`config.mk`:
```
export PLATFORM = asap7
export DESIGN_NAME = generator_pwm_multicanal_flat
export DESIGN_NICKNAME = d
export VERILOG_FILES = /design/src/rtl/generator_pwm_multicanal_if.sv /design/src/rtl/generator_pwm_multicanal.sv /design/src/flat_wrapper.sv
export SDC_FILE = /design/constraint.sdc
export NUM_CORES = 1
export LEC_CHECK = 0
export ABC_CLOCK_PERIOD_IN_PS = 350
export BUFFER_PORTS_ARGS = -buffer_cell BUFx2_ASAP7_75t_R
export CAP_MARGIN = 10
export CORE_ASPECT_RATIO = 2
export CORE_UTILIZATION = 50
export CORNER = TC
export CTS_BUF_LIST = BUFx16f_ASAP7_75t_R
export CTS_CLUSTER_SIZE = 16
export DETAILED_ROUTE_END_ITERATION = 8
export PLACE_DENSITY = 0.84
export SLEW_MARGIN = 20
export SYNTH_ARGS = -nofsm -noshare
export SYNTH_HDL_FRONTEND = slang
export SYNTH_SLANG_ARGS = --single-unit
```
`constraint.sdc`:
```
# times in ps, capacitances in fF
create_clock -name clock -period 350 [get_ports clock]
set_input_delay 35 -clock clock [delete_from_list [all_inputs] [get_ports clock]]
set_output_delay 35 -clock clock [all_outputs]
set_load 10 [all_outputs]
```
`src/rtl/generator_pwm_multicanal_if.sv`:
```
// Control/status bundle of the multi-channel PWM generator: run enable, duty
// load path, and the PWM/period/counter outputs.
interface generator_pwm_multicanal_if #(
  parameter int unsigned WIDTH  = 12,
  parameter int unsigned NUM_CH = 2
);
  logic                      activ;
  logic [NUM_CH*WIDTH-1:0]   duty_in;
  logic                      duty_load;
  logic [NUM_CH-1:0]         pwm_out;
  logic                      period_end;
  logic [WIDTH-1:0]          count_out;

  modport master (
    output activ, duty_in, duty_load,
    input  pwm_out, period_end, count_out
  );

  modport slave (
    input  activ, duty_in, duty_load,
    output pwm_out, period_end, count_out
  );
endinterface

```
`src/rtl/generator_pwm_multicanal.sv`:
```
// Multi-channel PWM: one shared sawtooth counter, shadowed duties applied at the period wrap.
// Optional SOFT_START_EN: active duties ramp toward their target by at most RAMP_STEP per period.
module generator_pwm_multicanal #(
  parameter int unsigned WIDTH     = 12,
  parameter int unsigned PERIOD    = 1000,
  parameter int unsigned NUM_CH    = 2,
  parameter int unsigned RAMP_STEP = 16
) (
  input  logic                          clock,
  input  logic                          reset,
  generator_pwm_multicanal_if.slave     bus
);

  localparam logic [WIDTH-1:0] LAST = WIDTH'(PERIOD - 1);

  if (PERIOD < 2 || (longint'(PERIOD) - 1) >= (longint'(1) << WIDTH)) begin : g_bad_period
    $error("generator_pwm_multicanal: PERIOD-1 must fit in WIDTH bits and PERIOD >= 2");
  end
  if (RAMP_STEP == 0) begin : g_bad_ramp
    $error("generator_pwm_multicanal: RAMP_STEP must be at least 1");
  end

  logic [WIDTH-1:0]  count_q, count_d;
  logic              wrap;
  logic [WIDTH-1:0]  shadow_q   [NUM_CH];
  logic [WIDTH-1:0]  duty_act_q [NUM_CH];
  logic [WIDTH-1:0]  duty_act_d [NUM_CH];
  logic [WIDTH-1:0]  target     [NUM_CH];
  logic [NUM_CH-1:0] pwm_q, pwm_d;

`ifdef SOFT_START_EN
  // Steps wider than the duty range collapse to "jump straight to target".
  localparam logic [WIDTH:0] STEP = (RAMP_STEP >= (2 ** WIDTH)) ?
                                    {1'b1, {WIDTH{1'b0}}} : (WIDTH+1)'(RAMP_STEP);

  function automatic logic [WIDTH-1:0] ramp(input logic [WIDTH-1:0] cur,
                                            input logic [WIDTH-1:0] tgt);
    logic [WIDTH-1:0] res;
    if (tgt > cur) begin
      res = ({1'b0, tgt - cur} > STEP) ? cur + STEP[WIDTH-1:0] : tgt;
    end else begin
      res = ({1'b0, cur - tgt} > STEP) ? cur - STEP[WIDTH-1:0] : tgt;
    end
    return res;
  endfunction
`endif

  assign wrap = bus.activ && (count_q == LAST);

  always_comb begin
    count_d = count_q + WIDTH'(1);
    if (!bus.activ || wrap) begin
      count_d = '0;
    end
  end

  always_comb begin
    pwm_d = '0;
    for (int i = 0; i < NUM_CH; i++) begin
      // A load on the wrap edge bypasses the shadow so it lands this period.
      target[i]     = bus.duty_load ? bus.duty_in[i*WIDTH +: WIDTH] : shadow_q[i];
      duty_act_d[i] = duty_act_q[i];
      if (wrap) begin
`ifdef SOFT_START_EN
        duty_act_d[i] = ramp(duty_act_q[i], target[i]);
`else
        duty_act_d[i] = target[i];
`endif
      end
      pwm_d[i] = bus.activ && (count_q < duty_act_q[i]);
    end
  end

  always_ff @(posedge clock) begin
    if (reset) begin
      count_q <= '0;
      pwm_q   <= '0;
      for (int i = 0; i < NUM_CH; i++) begin
        shadow_q[i]   <= '0;
        duty_act_q[i] <= '0;
      end
    end else begin
      count_q    <= count_d;
      pwm_q      <= pwm_d;
      duty_act_q <= duty_act_d;
      if (bus.duty_load) begin
        for (int i = 0; i < NUM_CH; i++) begin
          shadow_q[i] <= bus.duty_in[i*WIDTH +: WIDTH];
        end
      end
    end
  end

  assign bus.count_out  = count_q;
  assign bus.pwm_out    = pwm_q;
  assign bus.period_end = wrap;

endmodule

```
`src/flat_wrapper.sv`:
```
// flat-port wrapper written by rule: the top's interface ports become plain ports
module generator_pwm_multicanal_flat 
#(
  parameter int unsigned WIDTH     = 12,
  parameter int unsigned PERIOD    = 1000,
  parameter int unsigned NUM_CH    = 2,
  parameter int unsigned RAMP_STEP = 16
)
  (clock, reset, bus_activ, bus_duty_in, bus_duty_load, bus_pwm_out, bus_period_end, bus_count_out);
  generator_pwm_multicanal_if #(.WIDTH(WIDTH), .NUM_CH(NUM_CH)) bus_i ();
  input  logic clock;
  input  logic reset;
  input wire logic [$bits(bus_i.activ)-1:0] bus_activ;
  input wire logic [$bits(bus_i.duty_in)-1:0] bus_duty_in;
  input wire logic [$bits(bus_i.duty_load)-1:0] bus_duty_load;
  output wire logic [$bits(bus_i.pwm_out)-1:0] bus_pwm_out;
  output wire logic [$bits(bus_i.period_end)-1:0] bus_period_end;
  output wire logic [$bits(bus_i.count_out)-1:0] bus_count_out;
  assign bus_i.activ = bus_activ;
  assign bus_i.duty_in = bus_duty_in;
  assign bus_i.duty_load = bus_duty_load;
  assign bus_pwm_out = bus_i.pwm_out;
  assign bus_period_end = bus_i.period_end;
  assign bus_count_out = bus_i.count_out;
  generator_pwm_multicanal #(.WIDTH(WIDTH), .PERIOD(PERIOD), .NUM_CH(NUM_CH), .RAMP_STEP(RAMP_STEP)) u_core (.clock(clock), .reset(reset), .bus(bus_i));
endmodule
```
==> flow_summary.yaml, run 1 <==
setup_path:
  end_kind: "primary output"
  r2r-start: "u_core.bus.count_out[9]$_SDFF_PP0_"
  crit_type: "flip-flop to primary output"
  ff2ff_setup_slack_ps: 53
  r2r-end: "u_core.duty_act_q[5]$_SDFFE_PP0P_"
  critPathArrivalTime_ps: 276
  reg2reg_depth: 5
  startpoint: "u_core.bus.count_out[9]$_SDFF_PP0_"
  startpoint_type: "flip-flop"
  critPathCapture: "bus_period_end"
  cp_data_required_time_ps: 315
  crit_fanout: 5
floorplan:
  start_util: 0.510
  die-area_um2: 129
  row_count: 48
  core-area_um2: 84.0
  pin_count: 43
  die_x_um: 8.55
  fp.dieH_um: 15.1
power_and_ir_drop:
  seqPwrFrac: 0.378
  cellLeakagePower_nw: 50.5
  p_switching_w: 0.000117
  pwr-share-comb: 0.046
  clkPwrFrac: 0.576
  power.density_mw_per_mm2: 11700
  p_int_w: 0.000469
  peakVddDrop_uv: 4860
  p_sw_frac: 0.200
sta:
  maxSlewHeadroom: 0.755
  hold_violations: 0
  fin_crit_ps: 311
  period_share: 0.888
  setup_tns_ps: 0
  finalSetupViolCount: 0
  drv_slew: 0
  max_freq_ghz: 3.22
  rsz0062_at_grt: "false"
  worst_pin_slew_ps: 78.5
  finalClockSkew_ps: 3.84
cells_and_area:
  diodes: 0
  final_layout_size_suffix_gt1_frac: 0.483
  fin_cells: 440
  synthToLayoutAreaGrowth_pct: 16.9
  design_area_um2: 50.1
  fin_nets: 367
  post-route-util: 0.596
drt:
  drc: 0
  drtPass1Iterations: 4
  num_vias: 2799
  drt_iter0_drc: 77
  wl_per_cell_um: 1.73
  ant_nets: 0
  viasPerCell: 6.36
  routed_wl_um: 760
yosys:
  ys_types: 33
  synth_nets: 350
  syn_area_um2: 42.9
  synth_top_area_share: 0.422
  synthTopCellsByArea: "DFFHQNx1 42%, OA211x2 15%, NAND2x1 7.8%, BUFx2 6.3%, OR2x2 3.9%"
  seq_area_frac_synth: 0.422
  syn_inst: 322
  synthArstFlopShare: 0
  synth_area_leader_cell: "DFFHQNx1"
  synth.top_cells.by_count: "62 x DFFHQNx1, 54 x OA211x2, 38 x NAND2x1, 37 x BUFx2, 35 x INVx1"
  yosysWarnings: 1
  synthFlopType: "DFFHQNx1"
  yosys_register_bits: 62
  avgSynthCellArea_um2: 0.133
  synth.most_common_cell: "DFFHQNx1"
clocking:
  cts-root-buf: "BUFx16f"
  cts-buffers-inserted: 9
  h-tree-depth: 3
  insertion_delay_ps: 47
  clk_path_buf_depth: 2
  ctsHoldBuffers: 0
  cts_tree: "built"
  clk_pin_slew_ps: 10
  numClockSinks: 62
  post_cts_resized: 0
  postCtsSetupBuffers: 0
place:
  place_congestion: 0.550
  dp.cells: 424
  hpwl_um: 560
  io_buffers: 42
  placed_area_um2: 46.0
global_route:
  grt-ovfl-total: 0
  grt_pass1_wl_um: 1240
  grt.total_usage: 0.0782
  grt_start_max_net_pins: 53
  grt_pass1_vias: 2741
run_status:
  status: "complete, no violations"
min_path:
  hp-start: "bus_activ"
  holdCritPathClass: "primary input to flip-flop"
flow_run:
  maxCapViolCount: 0
per-stage QoR:
stage                     hold slack [ps]  total power, W  setup slack (ps)
after global placement               66.6        0.000252              60.7
after detailed placement             68.1        0.000253              58.3
after floorplan                      37.6        0.000251              71.5
final                                19.9        0.000586              39.1
after CTS                            19.2        0.000587              40.2
after global routing                 19.1        0.000597              33.6
registers in the layout, indices dropped and copies added, names as in the netlist:
signal,flops
u_core.duty_act_q,24
u_core.bus.count_out,12
u_core.bus.pwm_out,2
u_core.shadow_q,24
how the worst min path moves through the flow:
stage / end / slack, ps / cells after the start
2_1_floorplan: u_core.bus.count_out[0]$_SDFF_PP0_ / 38 / 1
3_3_place_gp: u_core.bus.count_out[1]$_SDFF_PP0_ / 67 / 2
3_5_place_dp: u_core.bus.count_out[0]$_SDFF_PP0_ / 68 / 2
4_1_cts: u_core.bus.count_out[0]$_SDFF_PP0_ / 19 / 2
5_1_grt: u_core.bus.count_out[1]$_SDFF_PP0_ / 19 / 2
6_report: u_core.bus.count_out[0]$_SDFF_PP0_ / 20 / 2
power groups by stage:
stage / combinational (W) / clock, W / sequential (W)
2_1_floorplan: 0.0000253 / 0 / 0.000226
3_3_place_gp: 0.0000264 / 0 / 0.000226
3_5_place_dp: 0.0000271 / 0 / 0.000226
4_1_cts: 0.0000272 / 0.000338 / 0.000222
5_1_grt: 0.0000284 / 0.000347 / 0.000221
6_report: 0.0000270 / 0.000337 / 0.000222
cell families after synthesis:
| group | after synthesis | share of synthesized area |
|---|---|---|
| AO/OA/AOI/OAI | 83 | 0.238 |
| XOR/XNOR | 8 | 0.0299 |
| adder cells (fa/ha/maj) | 2 | 0.00612 |
| buffers and inverters | 78 | 0.116 |
| flip-flops | 62 | 0.422 |
| AND/OR/NAND/NOR | 89 | 0.188 |
cells in the final DEF (no fill, tap or decap), drive strengths merged, types with 3 or more instances in the layout:
master and instances:
DFFHQN 62, BUF 60, OA211 54, INV 40, NAND2 38, OR2 20, AND3 8, AND2 7
OR3 6, XNOR2 6, AO22 6, AO21 6, AOI22 5, AND4 5, OA222 3
routing by layer:
metal	vias up	track usage	routed length, um
M1	1131	-	-
M4	32	0.0361	74
M6	0	0	0
M5	0	0.0376	35
M2	1486	0.155	257
M7	-	0	0
M3	150	0.155	393
critical path: stages, from the launching register on:
cell and delay, ps:
DFFHQNx1 68, OR5x2 73, INVx2 14, AND4x2 35
BUFx2 38
cell type report:
class                   count  area [um2]
fillers                   425        33.9
multi-input cells         182        19.8
flip-flops and latches     62        18.1
clock buffers              12        3.85
repair buffers             48        3.70
well taps                  96        2.80
inverters                  36        1.60
clock inverters             4       0.233
(Power assumes the default switching activity.)
==> run 2, diff against run 1 <==
--- a/config.mk
+++ b/config.mk
@@ -5,16 +5,18 @@
 export SDC_FILE = /design/constraint.sdc
 export NUM_CORES = 1
 export LEC_CHECK = 0
+export ABC_AREA = 1
 export ABC_CLOCK_PERIOD_IN_PS = 350
 export BUFFER_PORTS_ARGS = -buffer_cell BUFx2_ASAP7_75t_R
 export CAP_MARGIN = 10
 export CORE_ASPECT_RATIO = 2
+export CORE_MARGIN = 2.5
 export CORE_UTILIZATION = 50
 export CORNER = TC
 export CTS_BUF_LIST = BUFx16f_ASAP7_75t_R
 export CTS_CLUSTER_SIZE = 16
 export DETAILED_ROUTE_END_ITERATION = 8
-export PLACE_DENSITY = 0.84
+export PLACE_DENSITY = 0.83
 export SLEW_MARGIN = 20
 export SYNTH_ARGS = -nofsm -noshare
 export SYNTH_HDL_FRONTEND = slang
==> run 2 against run 1 <==
Clock skew decreased by 0.18 ps. Sequential share of layout area shrank 6.2 points. Power fell by 8.0%. Largest cell class unchanged. Largest power group unchanged. Critical path type unchanged. Design area rose by 21%.
==> flow_summary.yaml, run 2 <==
sta:
  finalSetupViolCount: 0
  maxSlewHeadroom: 0.575
  rsz0062_at_grt: "false"
  hold_violations: 0
  finalClockSkew_ps: 3.66
  max_freq_ghz: 3.12
  worst_pin_slew_ps: 136
  setup_tns_ps: 0
  drv_slew: 0
  period_share: 0.915
  fin_crit_ps: 320
setup_path:
  startpoint_type: "flip-flop"
  crit_type: "flip-flop to primary output"
  path_cells: "INVx3 > AND3x1 > NAND2x2 > NOR2x2 > BUFx2"
  crit_fanout: 9
  max_stage_delay_ps: 75
  cp_data_required_time_ps: 315
  end_kind: "primary output"
  critPathArrivalTime_ps: 285
  crit_path_top_delay_cell: "DFFHQNx1"
global_route:
  m2_usage: 0.0787
  grt-ovfl-total: 0
  grt_pass1_wl_um: 1500
  grt_pass1_vias: 3110
  use_m4: 0.0214
  grt_start_max_net_pins: 25
  grt.total_usage: 0.0484
  grt_most_used_layer: "M3"
  grtUsagem3: 0.110
drt:
  wl_per_cell_um: 1.72
  routed_wl_um: 914
  drc: 0
  drtPass1Iterations: 3
  ant_nets: 0
  viasPerCell: 5.56
  num_vias: 2958
  drt_iter0_drc: 30
place:
  hpwl_um: 772
  placed_area_um2: 57.0
  place_congestion: 0.528
  io_buffers: 42
run_status:
  status: "complete, no violations"
clocking:
  cts-root-buf: "BUFx16f"
  cts_tree: "built"
  clk_path_buf_depth: 2
  postCtsSetupBuffers: 0
  post_cts_resized: 0
  h-tree-depth: 3
  numClockSinks: 62
  clk_pin_slew_ps: 10
  ctsHoldBuffers: 0
  insertion_delay_ps: 47
  cts-buffers-inserted: 9
flow_run:
  maxCapViolCount: 0
cells_and_area:
  fin_nets: 451
  n_fill_cell: 513
  design_area_um2: 60.5
  layout_common_cells: "62 x INVx1, 62 x DFFHQNx1, 48 x NOR2x1"
  final_layout_size_suffix_gt1_frac: 0.324
  diodes: 0
  synthToLayoutAreaGrowth_pct: 10.9
yosys:
  synth_nets: 435
  synth_area_leader_cell: "DFFHQNx1"
  synthTopCellsByArea: "DFFHQNx1 33%, NOR3x1 7.9%, NOR2x1 7.7%, OAI21x1 6.4%, NOR2x2 5.9%"
  syn_inst: 407
  seq_area_frac_synth: 0.332
  yosysWarnings: 1
  synthArstFlopShare: 0
  synth.most_common_cell: "DFFHQNx1"
  yosys_register_bits: 62
  ys_types: 32
  synthFlopType: "DFFHQNx1"
  synth_top_area_share: 0.332
  avgSynthCellArea_um2: 0.134
  syn_area_um2: 54.5
  synth.top_cells.by_count: "62 x DFFHQNx1, 61 x INVx1, 48 x NOR2x1, 30 x BUFx2, 30 x OAI21x1"
power_and_ir_drop:
  peakVddDrop_uv: 5020
  cellLeakagePower_nw: 55.6
  power.density_mw_per_mm2: 8910
floorplan:
  fp.dieH_um: 19.8
  die-area_um2: 245
  row_count: 53
  core-area_um2: 105
  pin_count: 43
  die_x_um: 12.4
  start_util: 0.519
min_path:
  holdCritPathClass: "primary input to flip-flop"
run 2: cell types whose count changed after synthesis, sizes merged, moves of 20 or more:
cell	change
OAI21	+29
NAND2	-20
INV	+32
OA211	-54
NOR2	+69
OR2	-20
NOR3	+27
run 2: worst max-delay path: cells and delay by family, from the launching register on:
family,cells,cell delay [ps]
buf+inv,2,75
flops,1,75
simple gates,3,82
run 2: path summary, 6_finish.rpt:
kind	start	end	slack, ps	depth (start not counted)
min reg2reg	u_core.shadow_q[0][5]$_DFF_P_	u_core.shadow_q[0][5]$_DFF_P_	70	2
max	u_core.bus.count_out[5]$_SDFF_PP0_	bus_period_end	30	5
max reg2reg	u_core.bus.count_out[6]$_SDFF_PP0_	u_core.duty_act_q[17]$_SDFFE_PP0P_	65	5
min	bus_duty_in[17]	u_core.shadow_q[0][17]$_DFF_P_	15	2
run 2: cell families after synthesis:
group	Yosys count	synth area share
adders and majority gates	8	0.0193
xor gates and xnor gates	26	0.0765
AOI/OAI and AO/OA	65	0.145
and+or+nand+nor	133	0.287
buffers and inverters	113	0.141
DFF	62	0.332
run 2: report_power, final:
part / total [W] / switching, W / internal, W
sequential: 0.000220 / 0.00000211 / 0.000218
combinational: 0.0000248 / 0.0000151 / 0.00000965
clock: 0.000294 / 0.0000954 / 0.000198
total: 0.000539 / 0.000113 / 0.000426
run 2: final cells by class:
type,count,area (um2),share of cell area
sequential,62,18.1,0.299
clock inverter,4,0.262,0.00434
multi-input combinational,232,28.8,0.476
clock buffer,10,3.21,0.0530
timing repair buffer,50,3.88,0.0641
tap,106,3.09,0.0511
inverter,68,3.19,0.0528
run 2: routing by layer:
| layer | routed length, um | part of all wire |
|---|---|---|
| M7 | 0 | 0 |
| M6 | 0 | 0 |
| M5 | 62 | 0.068 |
| M4 | 57 | 0.062 |
| M3 | 506 | 0.55 |
| M2 | 287 | 0.31 |
run 2: metrics by stage:
step | total power [W] | cells | hold WS (ps) | util | setup slack [ps]
CTS | 0.000541 | 532 | 13.9 | 0.575 | 27.5
detailed placement | 0.000250 | 518 | 64.8 | 0.542 | 65.6
floorplan | 0.000248 | 407 | 49.3 | - | 80.2
global route | 0.000550 | 532 | 12.9 | 0.575 | 17.1
global placement | 0.000249 | 518 | 64.5 | 0.542 | 69.7
finish | 0.000539 | 532 | 14.8 | 0.575 | 29.7
==> run 3, diff against run 2 <==
--- a/config.mk
+++ b/config.mk
@@ -6,7 +6,7 @@
 export NUM_CORES = 1
 export LEC_CHECK = 0
 export ABC_AREA = 1
-export ABC_CLOCK_PERIOD_IN_PS = 350
+export ABC_CLOCK_PERIOD_IN_PS = 321
 export BUFFER_PORTS_ARGS = -buffer_cell BUFx2_ASAP7_75t_R
 export CAP_MARGIN = 10
 export CORE_ASPECT_RATIO = 2
==> constraint.sdc (replaced) <==
# times in ps, capacitances in fF
create_clock -name clock -period 321 [get_ports clock]
set_input_delay 32.1 -clock clock [delete_from_list [all_inputs] [get_ports clock]]
set_output_delay 32.1 -clock clock [all_outputs]
set_load 10 [all_outputs]
==> run 3 against run 2 <==
Register-to-register slack got worse by 15 ps. Final cell count rose by 0.56%. Hold slack got worse by 3.4 ps. Critical path depth stayed put. Clock power is essentially flat. Worst setup slack got worse by 21 ps. Die area did not move. Global-route usage up 0.18 points. Sequential power grew 9.1%. Non-clock buffer count grew 3. Critical path type unchanged. Largest power group unchanged.
==> flow_summary.yaml, run 3 (synthesized netlist as in run 2, its figures left out) <==
run_status:
  status: "complete, no violations"
sta:
  fin_crit_ps: 312
  drv_slew: 0
  finalSetupViolCount: 0
  rsz0062_at_grt: "false"
  worst_pin_slew_ps: 136
  setup_tns_ps: 0
  maxSlewHeadroom: 0.574
  max_freq_ghz: 3.21
  period_share: 0.972
  hold_violations: 0
  finalClockSkew_ps: 4.15
clocking:
  cts-buffers-inserted: 9
  clk_pin_slew_ps: 10
  cts-root-buf: "BUFx16f"
  h-tree-depth: 3
  insertion_delay_ps: 48
  cts_tree: "built"
  ctsHoldBuffers: 0
  post_cts_resized: 0
  clk_path_buf_depth: 2
  numClockSinks: 62
  postCtsSetupBuffers: 0
drt:
  routed_wl_um: 952
  ant_nets: 0
  wl_per_cell_um: 1.78
  drc: 0
  wl_m2_um: 285
  m3_length_um: 523
  num_vias: 3074
  drtPass1Iterations: 2
  drt_iter0_drc: 81
  viasPerCell: 5.75
  m4_wirelength_um: 67
min_path:
  holdCritPathClass: "primary input to flip-flop"
  hp-start: "bus_duty_in[2]"
cells_and_area:
  design_area_um2: 60.5
  layout_common_cells: "63 x INVx1, 62 x DFFHQNx1, 48 x NOR2x1"
  layout.cells.most_common: "INVx1"
  synthToLayoutAreaGrowth_pct: 10.9
  fin_nets: 454
  final_layout_size_suffix_gt1_frac: 0.326
  post-route-util: 0.575
  diodes: 0
setup_path:
  path_cells: "INVx3 > AND3x1 > NAND2x2 > NOR2x2 > BUFx2"
  critPathArrivalTime_ps: 280
  cp_data_required_time_ps: 289
  r2r-start: "u_core.bus.count_out[7]$_SDFF_PP0_"
  startpoint_type: "flip-flop"
  end_kind: "primary output"
  startpoint: "u_core.bus.count_out[7]$_SDFF_PP0_"
  cp_top_family: "simple AND/OR/NAND/NOR gates"
  crit_type: "flip-flop to primary output"
  crit_path_top_delay_cell: "DFFHQNx1"
  cp.buffers_inverters: 2
  crit_fanout: 9
  max_stage_delay_ps: 74
floorplan:
  start_util: 0.519
  pin_count: 43
  die_x_um: 12.4
  fp.dieH_um: 19.8
  die-area_um2: 245
  core-area_um2: 105
  row_count: 53
place:
  hpwl_um: 795
  placed_area_um2: 57.3
  place_congestion: 0.526
  io_buffers: 42
global_route:
  grtUsagem3: 0.114
  grt_pass1_wl_um: 1550
  grt_start_max_net_pins: 25
  grt_pass1_vias: 3216
  grt-ovfl-total: 0
  m2_usage: 0.0784
  use_m4: 0.0211
  grt_most_used_layer: "M3"
  grt.total_usage: 0.0502
power_and_ir_drop:
  power.density_mw_per_mm2: 9290
  cellLeakagePower_nw: 55.8
  peakVddDrop_uv: 4370
flow_run:
  maxCapViolCount: 0
[run 3: metrics by stage]
stage	hold slack, ps	instances	total power [W]	setup WS [ps]
2_1_floorplan	46.4	407	0.000270	51.2
3_3_place_gp	61.3	521	0.000272	56.8
3_5_place_dp	61.6	521	0.000272	49.6
4_1_cts	9.47	535	0.000565	6.98
5_1_grt	10.7	535	0.000574	1.68
6_report	11.5	535	0.000562	9.04
[run 3: final cells by class]
class	instances	area, um2
multi-input combinational	232	28.8
clock buffer	9	2.89
inverter	68	3.19
fill	503	44.6
clock inverter	5	0.262
tap	106	3.09
timing repair buffer	53	4.20
sequential	62	18.1
[run 3: power breakdown]
part           internal [W]   total, W  switching (W)
Sequential         0.000238   0.000240     0.00000199
Combinational     0.0000108  0.0000277      0.0000169
Clock              0.000194   0.000294      0.0000997
[run 3: final timing paths]
check / slack, ps / depth (start not counted) / endpoint
hold reg to reg: 69 / 2 / u_core.shadow_q[0][12]$_DFF_P_
setup / recovery: 9 / 5 / bus_period_end
hold / removal: 11 / 2 / u_core.shadow_q[0][2]$_DFF_P_
setup reg to reg: 49 / 7 / u_core.duty_act_q[17]$_SDFFE_PP0P_
[run 3: routing by layer]
layer	share of wire	vias up
M7	0	-
M6	0	0
M5	0.080	0
M4	0.070	52
M3	0.55	119
M2	0.30	1620
M1	-	1283
